**config.mk**
```make
export PLATFORM = asap7
export DESIGN_NAME = paddle_ctrl
export DESIGN_NICKNAME = d
export VERILOG_FILES = /design/src/rtl/pong_pkg.sv /design/src/rtl/quad_decoder.sv /design/src/rtl/paddle_ctrl.sv
export SDC_FILE = /design/constraint.sdc
export NUM_CORES = 1
export LEC_CHECK = 0
export BUFFER_PORTS_ARGS = -buffer_cell BUFx2_ASAP7_75t_R
export CAP_MARGIN = 20
export CORE_ASPECT_RATIO = 1.2
export CORE_MARGIN = 1.5
export CORE_UTILIZATION = 30
export CORNER = TC
export DETAILED_ROUTE_END_ITERATION = 8
export PLACE_DENSITY = 0.6
export SYNTH_ARGS = -nofsm -noshare
export SYNTH_HDL_FRONTEND = slang
export SYNTH_SLANG_ARGS = --single-unit
```
**constraint.sdc**
```tcl
# times in ps, capacitances in fF
create_clock -name clk -period 480 [get_ports clk]
set_input_delay 0 -clock clk [delete_from_list [all_inputs] [get_ports clk]]
set_output_delay 0 -clock clk [all_outputs]
set_load 3 [all_outputs]
```
**src/rtl/pong_pkg.sv**
```systemverilog
// Shared constants for the pong datapath (paddles, ball, score) plus the
// quadrature Gray-position helper used by the encoder decoders.
package pong_pkg;

  localparam int SHEIGHT       = 480;
  localparam int Y_WIDTH       = 11;
  localparam int PADDLE_HEIGHT = 25;
  localparam int STEP          = 8;
  localparam int AUTO_STEP     = 1;

  // Position of an {a,b} phase pair along the sequence 00 -> 01 -> 11 -> 10.
  // The difference of two positions (mod 4) gives +1, -1 or an illegal jump.
  function automatic logic [1:0] gray_pos(input logic [1:0] ab);
    case (ab)
      2'b00:   return 2'd0;
      2'b01:   return 2'd1;
      2'b11:   return 2'd2;
      default: return 2'd3;
    endcase
  endfunction

endpackage

```
**src/rtl/quad_decoder.sv**
```systemverilog
// One quadrature channel: 2-flop synchronizer on the raw phases, a
// previous-state register, and combinational Gray decode of the pair.
module quad_decoder
  import pong_pkg::*;
(
  input  logic clk,
  input  logic reset,
  input  logic a,
  input  logic b,
  output logic step_valid,
  output logic step_dir,
  output logic illegal
);

  logic [1:0] sync1;
  logic [1:0] sync2;
  logic [1:0] prev;
  logic [1:0] pos_diff;

  // Synchronize the asynchronous phases and remember the last synchronized pair.
  always_ff @(posedge clk) begin
    if (reset) begin
      sync1 <= 2'b00;
      sync2 <= 2'b00;
      prev  <= 2'b00;
    end else begin
      sync1 <= {a, b};
      sync2 <= sync1;
      prev  <= sync2;
    end
  end

  // Diff of 1 is a forward step, 3 a backward step, 2 means both phases flipped.
  always_comb begin
    pos_diff   = gray_pos(sync2) - gray_pos(prev);
    step_valid = (pos_diff == 2'd1) || (pos_diff == 2'd3);
    step_dir   = (pos_diff == 2'd1);
    illegal    = (pos_diff == 2'd2);
  end

endmodule

```
**src/rtl/paddle_ctrl.sv**
```systemverilog
// Paddle position controller: per channel, a quadrature encoder moves the
// paddle in manual mode, or the paddle tracks ball_y once per frame in
// autopilot. Positions are clamped to keep the whole paddle on screen.
module paddle_ctrl #(
  parameter int NUM_PADDLES   = 2,
  parameter int Y_WIDTH       = pong_pkg::Y_WIDTH,
  parameter int SHEIGHT       = pong_pkg::SHEIGHT,
  parameter int PADDLE_HEIGHT = pong_pkg::PADDLE_HEIGHT,
  parameter int STEP          = pong_pkg::STEP,
  parameter int AUTO_STEP     = pong_pkg::AUTO_STEP
) (
  input  logic                           clk,
  input  logic                           reset,
  input  logic [NUM_PADDLES-1:0]         quad_a,
  input  logic [NUM_PADDLES-1:0]         quad_b,
  input  logic [NUM_PADDLES-1:0]         auto_en,
  input  logic                           frame_tick,
  input  logic [Y_WIDTH-1:0]             ball_y,
  output logic [NUM_PADDLES*Y_WIDTH-1:0] paddle_y,
  output logic [NUM_PADDLES-1:0]         moved,
  output logic [NUM_PADDLES*8-1:0]       err_cnt
);

  // Bounds are held one bit wider than a coordinate so y - step cannot wrap.
  localparam logic [Y_WIDTH:0]   Y_MIN_W   = (Y_WIDTH+1)'(PADDLE_HEIGHT);
  localparam logic [Y_WIDTH:0]   Y_MAX_W   = (Y_WIDTH+1)'(SHEIGHT - 1 - PADDLE_HEIGHT);
  localparam logic [Y_WIDTH:0]   STEP_W    = (Y_WIDTH+1)'(STEP);
  localparam logic [Y_WIDTH:0]   AUTO_W    = (Y_WIDTH+1)'(AUTO_STEP);
  localparam logic [Y_WIDTH-1:0] Y_RESET   = Y_WIDTH'(SHEIGHT / 2);

  function automatic logic [Y_WIDTH-1:0] move_up(input logic [Y_WIDTH-1:0] y,
                                                 input logic [Y_WIDTH:0]   amt);
    logic [Y_WIDTH:0] sum;
    sum = {1'b0, y} + amt;
    return (sum > Y_MAX_W) ? Y_MAX_W[Y_WIDTH-1:0] : sum[Y_WIDTH-1:0];
  endfunction

  function automatic logic [Y_WIDTH-1:0] move_dn(input logic [Y_WIDTH-1:0] y,
                                                 input logic [Y_WIDTH:0]   amt);
    logic [Y_WIDTH:0] diff;
    diff = {1'b0, y} - amt;
    return ({1'b0, y} < (Y_MIN_W + amt)) ? Y_MIN_W[Y_WIDTH-1:0] : diff[Y_WIDTH-1:0];
  endfunction

  for (genvar i = 0; i < NUM_PADDLES; i++) begin : g_ch
    logic               step_valid;
    logic               step_dir;
    logic               illegal;
    logic [Y_WIDTH-1:0] y_q;
    logic [Y_WIDTH-1:0] y_nxt;
    logic               moved_q;
    logic [7:0]         err_q;

    quad_decoder u_dec (
      .clk        (clk),
      .reset      (reset),
      .a          (quad_a[i]),
      .b          (quad_b[i]),
      .step_valid (step_valid),
      .step_dir   (step_dir),
      .illegal    (illegal)
    );

    // Next position: autopilot acts on frame_tick only, manual on encoder steps.
    always_comb begin
      y_nxt = y_q;
      if (auto_en[i]) begin
        if (frame_tick) begin
          if (y_q < ball_y)      y_nxt = move_up(y_q, AUTO_W);
          else if (y_q > ball_y) y_nxt = move_dn(y_q, AUTO_W);
        end
      end else if (step_valid) begin
        y_nxt = step_dir ? move_up(y_q, STEP_W) : move_dn(y_q, STEP_W);
      end
    end

    // Register position, change pulse and saturating illegal-transition count.
    always_ff @(posedge clk) begin
      if (reset) begin
        y_q     <= Y_RESET;
        moved_q <= 1'b0;
        err_q   <= 8'd0;
      end else begin
        y_q     <= y_nxt;
        moved_q <= (y_nxt != y_q);
        if (illegal && (err_q != 8'hFF)) err_q <= err_q + 8'd1;
      end
    end

    assign paddle_y[i*Y_WIDTH +: Y_WIDTH] = y_q;
    assign moved[i]                       = moved_q;
    assign err_cnt[i*8 +: 8]              = err_q;
  end

endmodule

```
==> results of run 1 <==
-- power groups by stage --
stage,logic [mW],clock network (mW),registers (mW)
global placement,0.232,0,0.152
CTS,0.234,0.102,0.147
detailed placement,0.231,0,0.152
floorplan,0.202,0,0.147
global route,0.244,0.106,0.147
finish,0.235,0.0997,0.147
-- how the worst min path moves through the flow --
stage                from  slack, ps                      to
2_1_floorplan   quad_b[0]          6  g_ch[0].u_dec.sync1[0]
3_3_place_gp    quad_a[0]         23  g_ch[0].u_dec.sync1[1]
3_5_place_dp    quad_b[1]         23  g_ch[1].u_dec.sync1[0]
4_1_cts         quad_b[1]        0.1  g_ch[1].u_dec.sync1[0]
5_1_grt        auto_en[1]          9          g_ch[1].y_q[7]
6_report            reset          9          g_ch[0].y_q[0]
-- metal layers --
layer	GRT usage [%]	wire [um]
M2	15.3	851
M3	14.8	1240
M4	1.85	249
M5	2.03	103
M6	0	0
M7	0	0
-- worst max-delay path, stage by stage (launching register included) --
cell,delay (ps)
DFFHQNx1,75
BUFx3,42
OR3x1,52
OR2x2,34
AOI211x1,16
AND4x1,57
OAI21x1,30
AO31x2,24
OR5x1,43
OR5x1,50
OA31x2,26
-- cell usage in the layout, fill, tap and decap left out, drive strengths merged, types with 9 or more instances in the layout --
cell | synthesis | layout
XNOR2 | 35 | 35
AND3 | 50 | 50
NOR2 | 42 | 42
OA211 | 25 | 25
OR5 | 10 | 10
AOI21 | 17 | 17
OAI21 | 26 | 26
AND4 | 16 | 16
OR2 | 27 | 27
DFFHQN | 52 | 52
OR4 | 23 | 23
AOI211 | 10 | 10
AO221 | 13 | 13
AND2 | 41 | 41
BUF | 62 | 122
AO21 | 51 | 51
XOR2 | 22 | 22
AO32 | 11 | 11
AND5 | 9 | 9
INV | 64 | 64
OA21 | 39 | 39
NAND2 | 52 | 52
OR3 | 31 | 31
-- logic make-up after synthesis --
| kind of cell | count (synthesis) | synth area share [%] |
|---|---|---|
| flip-flops | 52 | 16.9 |
| AND/OR/NAND/NOR | 311 | 32.8 |
| buffers and inverters | 126 | 8.96 |
| AO/OA/AOI/OAI | 225 | 30.3 |
| XOR/XNOR | 57 | 10.3 |
| adder cells (fa/ha/maj) | 5 | 0.730 |
-- area by class of cell --
| cell class | instances | area (um2) |
|---|---|---|
| Tap cell | 138 | 4.02 |
| Fill cell | 1441 | 195 |
| Clock inverter | 1 | 0.321 |
| Multi-Input combinational cell | 598 | 66.6 |
| Timing Repair Buffer | 115 | 9.03 |
| Inverter | 64 | 2.80 |
| Clock buffer | 7 | 1.15 |
| Sequential cell | 52 | 15.2 |
-- stage by stage --
stage	utilization, %	cell area, um2	setup slack [ps]
4_1_cts	33.7	99.1	32.9
6_report	33.7	99.1	28.1
3_3_place_gp	32.7	96.2	34.3
2_1_floorplan	-	89.9	56.3
3_5_place_dp	32.7	96.2	34.0
5_1_grt	33.7	99.1	18.8
-- synth_stat cells --
| cell type | instances |
|---|---|
| AND2x2 | 40 |
| AND2x4 | 1 |
| AND3x1 | 50 |
| AND4x1 | 16 |
| AND5x1 | 7 |
| AND5x2 | 2 |
| AO211x2 | 5 |
| AO21x1 | 51 |
| AO221x1 | 13 |
| AO22x1 | 5 |
| AO31x2 | 5 |
| AO32x1 | 11 |
| AOI211x1 | 10 |
| AOI21x1 | 17 |
| AOI221x1 | 3 |
| AOI22x1 | 2 |
| BUFx2 | 42 |
| BUFx3 | 11 |
| BUFx4f | 3 |
| BUFx6f | 6 |
| DFFHQNx1 | 52 |
| INVx1 | 64 |
| MAJx2 | 5 |
| NAND2x1 | 52 |
| NAND3x1 | 5 |
| NOR2x1 | 42 |
| NOR3x1 | 5 |
| OA211x2 | 25 |
| OA21x2 | 39 |
| OA222x2 | 1 |
| OA22x2 | 6 |
| OA31x2 | 2 |
| OAI21x1 | 26 |
| OAI22x1 | 4 |
| OR2x2 | 27 |
| OR3x1 | 31 |
| OR4x1 | 22 |
| OR4x2 | 1 |
| OR5x1 | 10 |
| XNOR2x1 | 7 |
| XNOR2x2 | 28 |
| XOR2x2 | 22 |
-- flip-flops by register name, summed over array words and instances, names as in the netlist --
| register | flops |
|---|---|
| g_ch.err_q | 16 |
| g_ch.moved_q | 2 |
| g_ch.u_dec.prev | 4 |
| g_ch.u_dec.sync1 | 4 |
| g_ch.u_dec.sync2 | 4 |
| g_ch.y_q | 22 |
==> results.json, run 1 <==
{
  "status": "complete, no violations",
  "drt_iter0_drc": 161,
  "hold_path.class": "input port to flip-flop",
  "ios": 60,
  "drt_wl_total_um": 2450,
  "cts_root_buffer": "BUFx4",
  "initial_utilization_pct": 30.6,
  "rows": 69,
  "clock_latency_ps": 62,
  "gp_congestion": 0.612,
  "reg2reg_depth": 10,
  "p_int_mw": 0.297,
  "layout_min_cycle_time_ps": 452,
  "grtUsageTotal_pct": 7.03,
  "grt_start_max_net_pins": 27,
  "syn-num-nets": 796,
  "die_y_um": 22.0,
  "tns_ps": 0,
  "ys_seq_area_share_pct": 16.9,
  "ir_drop_v": 0.00144,
  "htree_levels": 2,
  "first_pass_iters": 4,
  "pwr-share-clk_pct": 20.7,
  "ys_ff_latch": 52,
  "leakage_nw": 86.4,
  "hold_path_depth": 3,
  "startpoint": "g_ch[1].y_q[4]",
  "synth.avg_cell_area_um2": 0.116,
  "post_cts_resize_count": 0,
  "io_buffers": 59,
  "critical_path.max_fanout": 13,
  "via_per_inst": 7.74,
  "die_w_um": 18.8,
  "max_freq_mhz": 2210,
  "critPathKind": "flip-flop to flip-flop",
  "postCtsSetupRepairBufs": 0,
  "hold_buffers": 19,
  "synth_area_leaders": "DFFHQNx1, NAND2x1, XNOR2x2",
  "grt_pass1_wl_um": 3700,
  "cts_buffer_depth": 2,
  "hold_viol": 0,
  "setup_violations": 0,
  "critPathRequiredTime_ps": 544,
  "power_density_nw_per_um2": 4860,
  "nets": 856,
  "worstPathArrival_ps": 516,
  "synth_area_um2": 89.9,
  "grt_pass1_vias": 6788,
  "seq_power_share_pct": 30.4,
  "path_clk_slew_ps": 33,
  "hpwl_um": 1910,
  "p_comb_share_pct": 48.9,
  "r2r-end": "g_ch[1].moved_q",
  "tightest_slew_ps": 182,
  "cts_buffers": 5,
  "finalMaxSlewViolations": 0,
  "fin_hold_ws_ps": 9.19,
  "synthCells": 776,
  "synth_top_area_share_pct": 16.9,
  "worstSetupStartpointType": "flip-flop",
  "place_inst": 947,
  "setup.worst_path.end": "g_ch[1].moved_q",
  "die_area_um2": 413,
  "coreArea_um2": 294,
  "cts_tree": "built",
  "rsz0062_at_grt": "no",
  "fin_cells": 975,
  "switching_share_pct": 38.3,
  "antenna_cells": 0,
  "rr_startpoint": "g_ch[1].y_q[4]",
  "fin_total_pwr_mw": 0.481,
  "synth_warnings": 1,
  "end_kind": "flip-flop",
  "finalCritPeriodShare_pct": 94.1,
  "num_vias": 7544,
  "synth_top_cell_by_area": "DFFHQNx1",
  "drv_cap": 0,
  "rrSetupSlack_ps": 28,
  "switching_power_mw": 0.185,
  "slew_headroom_pct": 43.2,
  "grt_overflow_total": 0,
  "skew_ps": 4.62,
  "wire_per_inst_um": 2.51,
  "drc": 0,
  "cts.sinks": 52,
  "synthToLayoutAreaGrowth_pct": 10.3,
  "synth_cell_types": 42,
  "drive_above_1_share_pct": 39.7,
  "antenna_left": 0
}
Power figures use the tool's default switching activity.
==> inputs of run 2 (changes only) <==
- CELL_PAD_IN_SITES_DETAIL_PLACEMENT: unset -> 1
- CELL_PAD_IN_SITES_GLOBAL_PLACEMENT: unset -> 1
- PLACE_DENSITY: 0.6 -> 0.69
==> results.json, run 2 (synthesized netlist as in run 1, its figures left out) <==
{
  "status": "complete, no violations",
  "end_kind": "flip-flop",
  "grt_pass1_vias": 7096,
  "nets": 859,
  "rr_startpoint": "g_ch[1].y_q[4]",
  "grtUsageTotal_pct": 7.46,
  "drc": 0,
  "finalMaxSlewViolations": 0,
  "first_pass_iters": 4,
  "worstPathArrival_ps": 518,
  "die_area_um2": 413,
  "grt_pass1_wl_um": 3910,
  "layout_setup_ws_ps": 26.5,
  "coreArea_um2": 294,
  "reg2reg_depth": 10,
  "layout_min_cycle_time_ps": 454,
  "num_vias": 7651,
  "fin_hold_ws_ps": 6.95,
  "rows": 69,
  "ios": 60,
  "place_inst": 950,
  "ir_drop_v": 0.00198,
  "grt_start_max_net_pins": 33,
  "drt_wl_total_um": 2630,
  "worstHoldEndpoint": "g_ch[0].y_q[0]",
  "final_common_cell": "BUFx2",
  "worstSetupStartpointType": "flip-flop",
  "cts_buffer_depth": 2,
  "cts.sinks": 52,
  "cts_tree": "built",
  "postCtsSetupRepairBufs": 0,
  "initial_utilization_pct": 30.6,
  "clock_latency_ps": 65,
  "path_clk_slew_ps": 37,
  "reg.largest.list": "g_ch.y_q x22, g_ch.err_q x16",
  "rsz0062_at_grt": "no",
  "cts_root_buffer": "BUFx4",
  "final_cell_mix": "BUFx2, INVx1, NAND2x1, DFFHQNx1, AO21x1",
  "via_per_inst": 7.82,
  "die_w_um": 18.8,
  "gp_congestion": 0.596,
  "m4_usage_pct": 1.14,
  "drive_above_1_share_pct": 39.9,
  "leakage_nw": 86.8,
  "rrSetupSlack_ps": 26,
  "wire_per_inst_um": 2.69,
  "startpoint": "g_ch[1].y_q[4]",
  "hold_viol": 0,
  "hold_path_depth": 3,
  "slew_headroom_pct": 45.3,
  "skew_ps": 6.55,
  "hold_path.class": "input port to flip-flop",
  "fin_cells": 978,
  "io_buffers": 59,
  "regMostFlops": "g_ch.y_q",
  "tightest_slew_ps": 175,
  "critical_path.max_fanout": 14,
  "use_m2_pct": 16.4,
  "critPathKind": "flip-flop to flip-flop",
  "grt-busiest-layer": "M2",
  "cts_buffers": 5,
  "place_ws_ps": 34.5,
  "htree_levels": 2,
  "worstHoldStart": "reset",
  "synthToLayoutAreaGrowth_pct": 10.5,
  "r2r-end": "g_ch[1].moved_q",
  "die_y_um": 22.0,
  "drt_iter0_drc": 218,
  "finalCritPeriodShare_pct": 94.5,
  "antenna_left": 0,
  "critPathRequiredTime_ps": 544,
  "hpwl_um": 2060,
  "drv_cap": 0,
  "max_freq_mhz": 2210,
  "grt_overflow_total": 0,
  "antenna_cells": 0,
  "tns_ps": 0,
  "setup_violations": 0,
  "power_density_nw_per_um2": 4830,
  "post_cts_resize_count": 0,
  "m3_usage_pct": 16.3,
  "largest_reg_flops": 22
}
==> run 2: changes by cell type in the layout (fill, tap and decap cells not counted), sizes merged <==
cell  delta
BUF      +2
INV      +1
==> run 2: power breakdown <==
part	internal (mW)	switching [mW]
clock network	0.0431	0.0526
logic	0.111	0.127
registers	0.136	0.0104
==> run 2: how the worst max path moves through the flow <==
stage                                 end  slack [ps]  cells after the start
final                     g_ch[1].moved_q          26                     10
after global routing      g_ch[1].moved_q          20                     10
after CTS                 g_ch[1].moved_q          33                     10
after detailed placement  g_ch[1].moved_q          34                     10
after global placement    g_ch[1].moved_q          38                     10
after floorplan           g_ch[1].moved_q          56                     10
==> run 2: cell type report <==
cell class | count | area (um2)
Tap cell | 138 | 4.02
Fill cell | 1742 | 194
Multi-Input combinational cell | 598 | 66.6
Inverter | 64 | 2.80
Clock buffer | 6 | 0.948
Clock inverter | 2 | 0.452
Sequential cell | 52 | 15.2
Timing Repair Buffer | 118 | 9.29
==> run 2: metal layers <==
layer  vias up  wire length [um]  share of wire (%)
M1        2895                 -                  -
M2        4284               969                 37
M3         416              1370                 52
M4          56               192                7.3
M5           0                94                3.6
M6           0                 0                  0
M7           -                 0                  0
==> run 2: timing repair <==
item | 4_1_cts | 5_1_grt
hold buffers | 20 | 0
hold endpoints to repair | 25 | 0
endpoints found under the setup margin | 0 | 0
==> run 2: critical path, cell delays in order, from the launching register on <==
cell and delay [ps]:
DFFHQNx1 72, BUFx3 41, OR3x1 56, OR2x2 36
AOI211x1 16, AND4x1 55, OAI21x1 30, AO31x2 23
OR5x1 44, OR5x1 50, OA31x2 26
==> run 2: per-stage QoR <==
step                      total power, mW  instance area, um2  utilization (%)
after global routing                0.494                99.3             33.8
after detailed placement            0.385                96.5             32.8
final                               0.480                99.3             33.8
after global placement              0.385                96.5             32.8
after floorplan                     0.349                89.9                -
after CTS                           0.481                99.3             33.8
